### src/rtl/if_types_pkg.sv
// Shared interface types for the cache OBI register window: OBI request/response
// structs, register offsets, STATUS bits, op-codes and initiator FSM enums.
package if_types_pkg;

  localparam int OP_WIDTH    = 8;
  localparam int KEY_WIDTH   = 32;
  localparam int NUM_OFFSETS = 2;
  localparam int VALUE_WIDTH = 32 * NUM_OFFSETS;

  localparam logic [31:0] REG_OP_OFS     = 32'h00;
  localparam logic [31:0] REG_KEY_OFS    = 32'h04;
  localparam logic [31:0] REG_VAL_OFS    = 32'h08;
  localparam logic [31:0] REG_STATUS_OFS = 32'h10;

  localparam int STATUS_DONE_BIT = 0;
  localparam int STATUS_HIT_BIT  = 1;

  typedef enum logic [OP_WIDTH-1:0] {
    OP_GET = OP_WIDTH'(1),
    OP_PUT = OP_WIDTH'(2),
    OP_DEL = OP_WIDTH'(3)
  } cache_op_e;

  typedef enum logic [2:0] {
    STEP_KEY, STEP_VAL, STEP_OP, STEP_STATUS, STEP_READ
  } init_step_e;

  typedef enum logic [2:0] {
    ST_IDLE, ST_ADDR, ST_RDATA, ST_GAP, ST_RESP
  } init_state_e;

  typedef struct packed {
    logic [31:0] addr;
    logic        we;
    logic [3:0]  be;
    logic [31:0] wdata;
    logic        aid;
  } obi_a_t;

  typedef struct packed {
    logic   req;
    obi_a_t a;
    logic   rready;
  } obi_req_t;

  typedef struct packed {
    logic [31:0] rdata;
    logic        err;
  } obi_r_t;

  typedef struct packed {
    logic   gnt;
    logic   rvalid;
    obi_r_t r;
  } obi_rsp_t;

endpackage

### src/rtl/obi_single_txn.sv
// One OBI transaction: drives the A-phase while addr_phase_i is set and reports
// grant, R-beat completion, read data and error back to the sequencer.
module obi_single_txn
  import if_types_pkg::*;
(
  input  logic        addr_phase_i,
  input  logic        rdata_phase_i,
  input  logic [31:0] addr_i,
  input  logic        we_i,
  input  logic [31:0] wdata_i,
  output obi_req_t    obi_req_o,
  input  obi_rsp_t    obi_rsp_i,
  output logic        gnt_o,
  output logic        done_o,
  output logic [31:0] rdata_o,
  output logic        err_o
);

  // A fields are zero whenever no request is pending
  always_comb begin
    obi_req_o        = '0;
    obi_req_o.rready = 1'b1;
    if (addr_phase_i) begin
      obi_req_o.req     = 1'b1;
      obi_req_o.a.addr  = addr_i;
      obi_req_o.a.we    = we_i;
      obi_req_o.a.be    = 4'hF;
      obi_req_o.a.wdata = wdata_i;
      obi_req_o.a.aid   = 1'b0;
    end
  end

  assign gnt_o   = addr_phase_i & obi_rsp_i.gnt;
  assign done_o  = rdata_phase_i & obi_rsp_i.rvalid;
  assign rdata_o = obi_rsp_i.r.rdata;
  assign err_o   = obi_rsp_i.r.err;

endmodule

### src/rtl/obi_cache_initiator.sv
// Host-command to cache OBI sequencer: KEY, VALUE (PUT), OP writes, STATUS polling, VALUE read-back (GET).
// Optional STATUS poll timeout enabled by defining OBI_INIT_POLL_TIMEOUT_EN.
module obi_cache_initiator
  import if_types_pkg::*;
#(
  parameter logic [31:0] BASE_ADDR  = 32'h0000_0000,
  parameter int unsigned POLL_GAP   = 4,
  parameter int unsigned POLL_LIMIT = 1024
) (
  input  logic                   clk_i,
  input  logic                   rst_i,
  input  logic                   cmd_valid_i,
  output logic                   cmd_ready_o,
  input  logic [OP_WIDTH-1:0]    cmd_op_i,
  input  logic [KEY_WIDTH-1:0]   cmd_key_i,
  input  logic [VALUE_WIDTH-1:0] cmd_value_i,
  output logic                   rsp_valid_o,
  input  logic                   rsp_ready_i,
  output logic [VALUE_WIDTH-1:0] rsp_value_o,
  output logic                   rsp_hit_o,
  output logic                   rsp_err_o,
  output obi_req_t               obi_req_o,
  input  obi_rsp_t               obi_rsp_i
);

  // IDLE wait cmd | ADDR A-phase | RDATA await R beat | GAP poll spacing | RESP hold response
  localparam int unsigned      IDX_W    = (NUM_OFFSETS > 1) ? $clog2(NUM_OFFSETS) : 1;
  localparam int unsigned      GAP_W    = (POLL_GAP > 1) ? $clog2(POLL_GAP) : 1;
  localparam logic [GAP_W-1:0] GAP_LOAD = (POLL_GAP > 0) ? GAP_W'(POLL_GAP - 1) : '0;
  localparam logic [IDX_W-1:0] IDX_LAST = IDX_W'(NUM_OFFSETS - 1);

  init_state_e                  state_q, state_d;
  init_step_e                   step_q, step_d;
  logic [IDX_W-1:0]             idx_q, idx_d;
  logic [GAP_W-1:0]             gap_q, gap_d;
  logic [OP_WIDTH-1:0]          op_q, op_d;
  logic [KEY_WIDTH-1:0]         key_q, key_d;
  logic [NUM_OFFSETS-1:0][31:0] wval_q, wval_d;
  logic [NUM_OFFSETS-1:0][31:0] rval_q, rval_d;
  logic                         hit_q, hit_d, err_q, err_d;
  logic                         accept, poll_last;
  logic [31:0]                  txn_addr, txn_wdata, txn_rdata;
  logic                         txn_we, txn_gnt, txn_done, txn_err;

  assign cmd_ready_o = (state_q == ST_IDLE);
  assign accept      = cmd_valid_i & cmd_ready_o;
  assign rsp_valid_o = (state_q == ST_RESP);
  assign rsp_value_o = rval_q;
  assign rsp_hit_o   = hit_q;
  assign rsp_err_o   = err_q;

  always_comb begin
    txn_addr  = BASE_ADDR + REG_STATUS_OFS;
    txn_we    = 1'b0;
    txn_wdata = '0;
    case (step_q)
      STEP_KEY: begin
        txn_addr  = BASE_ADDR + REG_KEY_OFS;
        txn_we    = 1'b1;
        txn_wdata = key_q;
      end
      STEP_VAL: begin
        txn_addr  = BASE_ADDR + REG_VAL_OFS + (32'(idx_q) << 2);
        txn_we    = 1'b1;
        txn_wdata = wval_q[idx_q];
      end
      STEP_OP: begin
        txn_addr  = BASE_ADDR + REG_OP_OFS;
        txn_we    = 1'b1;
        txn_wdata = 32'(op_q);
      end
      STEP_READ: txn_addr = BASE_ADDR + REG_VAL_OFS + (32'(idx_q) << 2);
      default: ;
    endcase
  end

  obi_single_txn u_txn (
    .addr_phase_i  (state_q == ST_ADDR),
    .rdata_phase_i (state_q == ST_RDATA),
    .addr_i        (txn_addr),
    .we_i          (txn_we),
    .wdata_i       (txn_wdata),
    .obi_req_o     (obi_req_o),
    .obi_rsp_i     (obi_rsp_i),
    .gnt_o         (txn_gnt),
    .done_o        (txn_done),
    .rdata_o       (txn_rdata),
    .err_o         (txn_err)
  );

`ifdef OBI_INIT_POLL_TIMEOUT_EN
  localparam int unsigned PW = $clog2(POLL_LIMIT + 1);
  logic [PW-1:0] poll_cnt_q;

  always_ff @(posedge clk_i or posedge rst_i) begin
    if (rst_i)                                   poll_cnt_q <= '0;
    else if (accept)                             poll_cnt_q <= '0;
    else if (txn_done && step_q == STEP_STATUS)  poll_cnt_q <= poll_cnt_q + 1'b1;
  end

  assign poll_last = (poll_cnt_q == PW'(POLL_LIMIT - 1));
`else
  logic unused_poll_limit;
  assign unused_poll_limit = (POLL_LIMIT != 0);
  assign poll_last         = 1'b0;
`endif

  always_comb begin
    state_d = state_q;
    step_d  = step_q;
    idx_d   = idx_q;
    gap_d   = gap_q;
    op_d    = op_q;
    key_d   = key_q;
    wval_d  = wval_q;
    rval_d  = rval_q;
    hit_d   = hit_q;
    err_d   = err_q;
    case (state_q)
      ST_IDLE: if (accept) begin
        op_d    = cmd_op_i;
        key_d   = cmd_key_i;
        wval_d  = cmd_value_i;
        rval_d  = '0;
        hit_d   = 1'b0;
        err_d   = 1'b0;
        step_d  = STEP_KEY;
        idx_d   = '0;
        state_d = ST_ADDR;
      end
      ST_ADDR: if (txn_gnt) state_d = ST_RDATA;
      ST_RDATA: if (txn_done) begin
        state_d = ST_ADDR;
        if (txn_err) begin
          err_d   = 1'b1;
          state_d = ST_RESP;
        end else begin
          case (step_q)
            STEP_KEY: begin
              idx_d  = '0;
              step_d = (op_q == OP_PUT) ? STEP_VAL : STEP_OP;
            end
            STEP_VAL: begin
              if (idx_q == IDX_LAST) step_d = STEP_OP;
              else                   idx_d  = idx_q + 1'b1;
            end
            STEP_OP: step_d = STEP_STATUS;
            STEP_STATUS: begin
              if (txn_rdata[STATUS_DONE_BIT]) begin
                hit_d = txn_rdata[STATUS_HIT_BIT];
                if (op_q == OP_GET) begin
                  step_d = STEP_READ;
                  idx_d  = '0;
                end else begin
                  state_d = ST_RESP;
                end
              end else if (poll_last) begin
                err_d   = 1'b1;
                hit_d   = 1'b0;
                state_d = ST_RESP;
              end else if (POLL_GAP > 0) begin
                gap_d   = GAP_LOAD;
                state_d = ST_GAP;
              end
            end
            STEP_READ: begin
              rval_d[idx_q] = txn_rdata;
              if (idx_q == IDX_LAST) state_d = ST_RESP;
              else                   idx_d   = idx_q + 1'b1;
            end
            default: state_d = ST_RESP;
          endcase
        end
      end
      ST_GAP: begin
        if (gap_q == '0) state_d = ST_ADDR;
        else             gap_d   = gap_q - 1'b1;
      end
      ST_RESP: if (rsp_ready_i) state_d = ST_IDLE;
      default: state_d = ST_IDLE;
    endcase
  end

  always_ff @(posedge clk_i or posedge rst_i) begin
    if (rst_i) begin
      state_q <= ST_IDLE;
      step_q  <= STEP_KEY;
      idx_q   <= '0;
      gap_q   <= '0;
      op_q    <= '0;
      key_q   <= '0;
      wval_q  <= '0;
      rval_q  <= '0;
      hit_q   <= 1'b0;
      err_q   <= 1'b0;
    end else begin
      state_q <= state_d;
      step_q  <= step_d;
      idx_q   <= idx_d;
      gap_q   <= gap_d;
      op_q    <= op_d;
      key_q   <= key_d;
      wval_q  <= wval_d;
      rval_q  <= rval_d;
      hit_q   <= hit_d;
      err_q   <= err_d;
    end
  end

endmodule
### config.mk
export PLATFORM = ihp-sg13g2
export DESIGN_NAME = obi_cache_initiator
export DESIGN_NICKNAME = d
export VERILOG_FILES = /design/src/rtl/if_types_pkg.sv /design/src/rtl/obi_single_txn.sv /design/src/rtl/obi_cache_initiator.sv
export SDC_FILE = /design/constraint.sdc
export NUM_CORES = 1
export LEC_CHECK = 0
export BUFFER_PORTS_ARGS = -buffer_cell sg13g2_buf_2
export CORE_UTILIZATION = 45
export DETAILED_ROUTE_END_ITERATION = 8
export HOLD_SLACK_MARGIN = 0.06
export PLACE_DENSITY = 0.77
export SETUP_SLACK_MARGIN = 0.4
export SLEW_MARGIN = 20
export SYNTH_ARGS = -nofsm -noshare
export SYNTH_HDL_FRONTEND = slang
export SYNTH_SLANG_ARGS = --single-unit
export TNS_END_PERCENT = 30
### constraint.sdc
create_clock -name clk_i -period 7.9 [get_ports clk_i]
set_input_delay 1.58 -clock clk_i [delete_from_list [all_inputs] [get_ports clk_i]]
set_output_delay 1.58 -clock clk_i [all_outputs]
set_load 0.1 [all_outputs]
# Word-level counts from Yosys, hierarchy flattened

Index checks and enable logic that the tools add are counted.
W data, S select, Z words.

Output and inout bits: 140
Register bits: 179
Logic and storage cells: 119

Eq/ne operators: 27
$add $sub $neg: 3
Reduce and logical (&&, ||, !) cells: 16
Bitwise gates (word level): 3
Muxes and demuxes: 56
Order comparisons: 2

Operators by type and width:

| operator             | count |
|---|---|
| $mux W64             | 4 |
| $pmux W64 S2         | 1 |
| $mux W32             | 3 |
| $pmux W32 S3         | 1 |
| $mux W71             | 1 |
| $bwmux W64           | 1 |
| $mux W3              | 15 |
| $demux W32 S1        | 1 |
| $ne A2 B2 Y1 const B | 10 |
| $pmux W3 S5          | 1 |
| $pmux W5 S3          | 1 |
| $mux W1              | 13 |
| $eq A3 B2 Y1 const B | 4 |
| $mux W2              | 6 |
| $pmux W3 S4          | 1 |
| $reduce_and A6 Y1    | 2 |
| $reduce_and A5 Y1    | 2 |
| $ne A3 B3 Y1 const B | 3 |
| $pmux W3 S3          | 1 |
| $eq A8 B1 Y1 const B | 1 |
| $eq A8 B2 Y1 const B | 1 |
| $reduce_and A8 Y1    | 1 |
| $reduce_and A7 Y1    | 1 |
| $eq A3 B1 Y1 const B | 2 |
| 22 further kinds     | 30 |

# Depth between registers and ports, before layout

Gate-level depths: netlist (run 1).

Depth after elaboration: 9
Gate-level depth with buffers: 9
Mapped depth without buffers: 5

# By module

From an unflattened synthesis (run 1), not the netlist that was laid out.

Cell total of the unflattened synthesis: 819
Area, all modules: 15,926.2 µm²

By module, submodules not included:

| module              | area each (µm²) | times used | cells an instance |
|---|---|---|---|
| obi_cache_initiator | 14,768.6        | 1          | 703 |
| obi_single_txn      | 1,157.6         | 1          | 116 |

# Worst setup path after synthesis (run 1)

OpenSTA, ideal clock, no wires.

Kind: register -> output
Start: reg state_q[1]
End: out obi_req_o[41] (netlist name)
Path slack: 4.574 ns
Path buffers: 2
Arrival: 1.746 ns
Stages on the path, launching flop included: 7
Required time: 6.320 ns
Cell sequence: dfrbpq_1 buf_16 nand2b_2 nand2b_1 buf_4 a21oi_1 a21o_1

RTL lines:

| element                  | line                       | RTL |
|---|---|---|
| start: declaration       | obi_cache_initiator.sv:32  | `init_state_e state_q, state_d;` |
| start signal: assignment | obi_cache_initiator.sv:197 | `state_q <= state_d;` |
| end: declaration         | obi_cache_initiator.sv:22  | `output obi_req_t obi_req_o,` |

==> flow_summary.json, run 1 <==
{
  "dr_wl_metal4_um": 579,
  "min_path_type": "flip-flop to flip-flop",
  "cts_setup_buffers": 0,
  "finalWeightedCongestion": 0.590,
  "rows": 48,
  "syn_inst": 716,
  "drc": 0,
  "firstDrtPassIters": 4,
  "seq_area_um2": 8770,
  "tns_ns": 0,
  "antenna_found_initial": 0,
  "synth_top_area_cell": "dfrbpq_1",
  "power.density_nw_per_um2": 201,
  "yosysWarningCount": 1,
  "crit_path_start": "step_q[0]",
  "crit_end": "obi_req_o[24]",
  "die_y_um": 218,
  "crit_family": "buffers and inverters",
  "synth_area_leaders": "dfrbpq_1 58%, mux2_1 17%, a22oi_1 7.0%",
  "io_buffers": 251,
  "grtUsagemetal4_pct": 0.231,
  "grt_usage_pct": 8.94,
  "peakVddDrop_mv": 1.75,
  "slowest_stage": "nor2b_1",
  "grt_remaining_overflow": 0,
  "yosysUniqueCellTypes": 33,
  "rsz0062_at_grt": "false",
  "dp_hpwl_um": 26000,
  "wl_metal3_um": 17200,
  "crit_top_cell": "buf_1",
  "ys.flop_type": "dfrbpq_1",
  "worst_pin_slew_ns": 0.467,
  "grt_first_pass_wirelength_um": 48800,
  "routed_wl_um": 32600,
  "multi_input_area_um2": 4700,
  "final_cell_mix": "251 x buf_2, 179 x dfrbpq_1, 143 x mux2_1",
  "cts_tree": "built",
  "antenna_cells": 0,
  "fin_crit_ns": 3.70,
  "crit_chain": "nand2b_1 > nor2_2 > nor2b_1 > buf_1 > buf_1 > a22oi_1 > inv_1 > buf_2",
  "endpoint_kind": "output port",
  "wl_per_cell_um": 30.9,
  "final_common_cell": "buf_2",
  "min_path_cells": 2,
  "synth_seq_cells": 179,
  "insertion_delay_ns": 0.37,
  "gr-usage-metal3_pct": 16.4,
  "reg2reg_from": "state_q[2]",
  "status": "finished, violations left",
  "clk_pin_slew_ns": 0.03,
  "num_vias": 6165,
  "period_share_pct": 46.9,
  "crit_fanout": 8,
  "violations": "max-fanout violations",
  "synth_top_area_share_pct": 57.9,
  "drv_fanout": 1,
  "fin_nets": 1186,
  "die-area_um2": 47700,
  "fin_cells": 1054,
  "max_freq_mhz": 270,
  "drt-metal2-wl_um": 14800,
  "netlist_area_um2": 15100,
  "synth-seq-area-share_pct": 57.9,
  "area_growth_pct": 23.4,
  "layout-drive-gt1-share_pct": 29.3,
  "grt_pass1_vias": 6869,
  "cts_buffer_depth": 3,
  "hold_buffers": 0,
  "drv_slew": 0,
  "slowest_delay_ns": 0.39,
  "path_class": "flip-flop to output port",
  "r2r_cells": 9,
  "ios": 283,
  "path_depth": 8,
  "post-place-ws_ns": 4.58,
  "drv_cap": 0,
  "cts_made_buffers": 49,
  "cts_max_level": 5,
  "syn_area_per_cell_um2": 21.1,
  "grtUsagemetal2_pct": 19.3,
  "hold_violations": 0,
  "cts_resized": 0,
  "tapCellCount": 0,
  "p_leak_nw": 1050,
  "gr-max-usage-layer": "Metal2",
  "grt_max_degree": 17,
  "reg2reg_slack_ns": 5.91,
  "setup_viol": 0,
  "core_area_um2": 33200,
  "viasPerCell": 5.85,
  "cp.required_ns": 6.32,
  "critPathArrivalTime_ns": 2.12,
  "skew_ns": 0.00862,
  "antenna_left": 0,
  "path_buf_inv": 4,
  "drtIter0Drc": 193,
  "initial_core_util_pct": 45.6,
  "slew_headroom_pct": 81.4,
  "dp_cells": 992,
  "numClockSinks": 179,
  "r2r-end": "wval_q[24]",
  "cts-root-buf": "buf_8",
  "fin_ws_ns": 4.20,
  "fillCellCount": 1706,
  "worst_setup_path_start_kind": "flip-flop",
  "die_w_um": 218
}
[metal layers]
layer | vias up | share of wire (%)
Metal1 | 3194 | -
Metal2 | 2872 | 45
Metal3 | 97 | 53
Metal4 | 2 | 1.8
Metal5 | - | 0.10
[logic make-up after synthesis]
| family | share of synthesized area [%] |
|---|---|
| buffers and inverters | 10.9 |
| AO/OA/AOI/OAI | 8.76 |
| AND/OR/NAND/NOR | 5.11 |
| flip-flops | 57.9 |
| other | 0.0959 |
| multiplexers | 17.1 |
[state kept, by name, summed over array words and instances (netlist names)]
signal,count
wval_q,64
rsp_value_o,64
gap_q,2
op_q,8
rsp_hit_o,1
idx_q,1
state_q,3
key_q,32
rsp_err_o,1
step_q,3
[through the flow]
stage	util [%]	cell area, um^2	hold WS [ns]	total power [mW]
floorplan	-	15300	0.288	2.70
global placement	51.5	17100	0.281	2.86
detailed placement	51.5	17100	0.296	2.87
CTS	56.3	18700	0.306	3.77
global route	56.3	18700	0.319	3.90
finish	56.3	18700	0.305	3.75
[worst min path at each step]
stage                    from   endpoint  slack [ns]
floorplan            gap_q[0]   gap_q[0]        0.29
global placement    rsp_hit_o  rsp_hit_o        0.28
detailed placement  rsp_err_o  rsp_err_o        0.30
CTS                 rsp_err_o  rsp_err_o        0.31
global route         gap_q[1]   gap_q[1]        0.32
finish              rsp_err_o  rsp_err_o        0.31
[final cells by class]
cell class,count,area share (%)
flip-flops and latches,179,47.0
multi-input cells,350,25.2
repair buffers,331,15.3
clock buffers,49,8.05
inverters,101,2.95
tie cells,31,1.20
clock inverters,13,0.379
[worst min-delay path, stage by stage, from the launching register on]
cell and delay (ns):
dfrbpq_1 0.18, inv_1 0.05, a21oi_1 0.05
[cell usage after synthesis, types with 2 or more instances]
master	instances
nand4_1	3
nand2_1	21
a221oi_1	3
buf_2	9
nand3_1	8
inv_1	100
a21oi_1	8
a21o_1	6
buf_1	42
nor3_1	6
a22oi_1	97
nor2_2	3
buf_8	23
dfrbpq_1	179
buf_4	9
and3_1	3
o21ai_1	9
and2_1	2
nor4_2	2
nor2b_1	5
mux2_1	143
nor2_1	15
nand2b_1	5
nand3b_1	3
or2_1	4
[power by group]
part | internal (mW) | switching [mW] | total (mW)
Combinational | 0.412 | 0.714 | 1.13
Sequential | 1.62 | 0.108 | 1.73
Clock | 0.606 | 0.290 | 0.897
Total | 2.64 | 1.11 | 3.75
Note: power is estimated with default switching activity, not from simulation.
==> inputs of run 2 (changes only) <==
- ABC_AREA: unset -> 1
- PLACE_DENSITY: 0.77 -> 0.8
- clock period: 7.9 -> 3.25 ns (I/O delays scaled with it)
==> flow_summary.json, run 2 <==
{
  "die-area_um2": 48900,
  "viasPerCell": 5.64,
  "synthMuxAreaShare_pct": 9.08,
  "ys.flop_type": "dfrbpq_1",
  "tns_ns": 0,
  "synth-simple-area-share_pct": 19.7,
  "max_freq_mhz": 384,
  "synthTopCellsByCount": "179 x dfrbpq_1, 165 x nand2_1, 78 x mux2_1",
  "synth_compound_area_share_pct": 6.66,
  "io_buffers": 251,
  "status": "finished, violations left",
  "worst_setup_path_start_kind": "flip-flop",
  "antenna_cells": 0,
  "power.total_mw": 10.8,
  "fillCellCount": 1775,
  "fin_ws_ns": 0.647,
  "layout-drive-gt1-share_pct": 25.5,
  "setup_viol": 0,
  "endpoint_kind": "output port",
  "yosysUniqueCellTypes": 28,
  "cts_buffer_depth": 3,
  "critPathArrivalTime_ns": 1.95,
  "final_common_cell": "buf_2",
  "synth_area_leaders": "dfrbpq_1 56%, mux2_1 9.1%, nand2_1 7.7%",
  "yosysMostFrequentCell": "dfrbpq_1",
  "hold_violations": 0,
  "grt_remaining_overflow": 0,
  "netlist_area_um2": 15600,
  "num_vias": 6967,
  "firstDrtPassIters": 4,
  "drc": 0,
  "yosysWarningCount": 1,
  "synth_top_area_share_pct": 56.3,
  "path_class": "flip-flop to output port",
  "min_path_type": "flip-flop to flip-flop",
  "skew_ns": 0.00627,
  "numClockSinks": 179,
  "die_y_um": 221,
  "wl_per_cell_um": 28.6,
  "dp_cells": 1173,
  "p_leak_nw": 1030,
  "peakVddDrop_mv": 15.9,
  "cts_resized": 0,
  "fin_cells": 1235,
  "power.density_nw_per_um2": 559,
  "finalWeightedCongestion": 0.585,
  "final_cell_mix": "251 x buf_2, 179 x dfrbpq_1, 165 x nand2_1",
  "tapCellCount": 0,
  "grt_max_degree": 17,
  "synth_comb_area_leader": "simple AND/OR/NAND/NOR gates",
  "drtIter0Drc": 276,
  "grt_pass1_vias": 7546,
  "cts_made_buffers": 49,
  "clk_pin_slew_ns": 0.03,
  "syn_area_per_cell_um2": 17.6,
  "fin_util_pct": 57.4,
  "die_w_um": 221,
  "antenna_found_initial": 0,
  "rsz0062_at_grt": "false",
  "synth-seq-area-share_pct": 56.3,
  "yosys.area_share.xor_xnor_pct": 0,
  "drv_fanout": 1,
  "cts-root-buf": "buf_8",
  "synth_seq_cells": 179,
  "synth_top_area_cell": "dfrbpq_1",
  "insertion_delay_ns": 0.37,
  "cts_max_level": 5,
  "antenna_left": 0,
  "violations": "max-fanout violations",
  "fin_crit_ns": 2.60,
  "syn_inst": 887,
  "period_share_pct": 80.1,
  "cts_setup_buffers": 0,
  "core_area_um2": 33700,
  "post-place-ws_ns": 0.980,
  "hold_buffers": 0,
  "slew_headroom_pct": 81.3,
  "crit_fanout": 8,
  "cp.required_ns": 2.60,
  "multi_input_area_um2": 5530,
  "drv_cap": 0,
  "grt_usage_pct": 9.42,
  "dp_hpwl_um": 28400,
  "fin_nets": 1367,
  "seq_area_um2": 8770,
  "routed_wl_um": 35300,
  "rows": 48,
  "area_growth_pct": 24.1,
  "cts_tree": "built",
  "initial_core_util_pct": 46.2,
  "worst_pin_slew_ns": 0.470,
  "grt_first_pass_wirelength_um": 53000,
  "ios": 283,
  "drv_slew": 0
}
[run 2: worst paths after layout]
kind / start / cells past startpoint / end / slack (ns)
setup reg to reg: step_q[0] / 10 / rsp_value_o[54] / 1.45
hold / removal: rsp_value_o[44] / 2 / rsp_value_o[44] / 0.28
max in group asynchronous: rst_i / 6 / key_q[27] / 1.73
min in group asynchronous: rst_i / 2 / key_q[4] / 0.57
setup / recovery: state_q[0] / 8 / obi_req_o[5] / 0.65
hold reg to reg: rsp_value_o[44] / 2 / rsp_value_o[44] / 0.28
[run 2: cells by family after synthesis]
group,Yosys count
DFF,179
other,2
muxes,78
AOI/OAI and AO/OA,112
buffers and inverters,139
and+or+nand+nor,377
[run 2: critical path: stages, from the launching register on]
cell and delay [ns]:
dfrbpq_1 0.21, inv_1 0.08, nor3_2 0.14, inv_2 0.11, nor2_1 0.39, buf_1 0.24, a22oi_1 0.10, o21ai_1 0.07
buf_2 0.25
[run 2: final cells by class]
class / instances / share of cell area [%]
sequential: 179 / 45.3
multi-input combinational: 567 / 28.6
timing repair buffer: 347 / 15.4
clock buffer: 49 / 7.78
inverter: 49 / 1.42
tie: 31 / 1.16
clock inverter: 13 / 0.366
[run 2: metrics by stage]
step                instance area [um^2]  hold WS [ns]
global route                       19300         0.292
detailed placement                 17800         0.277
global placement                   17800         0.275
CTS                                19300         0.286
finish                             19300         0.282
floorplan                          15800         0.271
[run 2: metal layers]
metal | track usage [%] | up-vias | part of all wire (%) | wire length (um)
Metal5 | 0 | - | 0.091 | 32
Metal4 | 0.00898 | 4 | 1.4 | 481
Metal3 | 16.0 | 101 | 48 | 16900
Metal2 | 22.2 | 3175 | 51 | 17900
Metal1 | - | 3687 | - | -
[run 2: power breakdown]
part,switching [mW],internal [mW]
sequential,0.299,4.17
clock,0.719,1.47
combinational,3.02,1.13
total,4.04,6.77
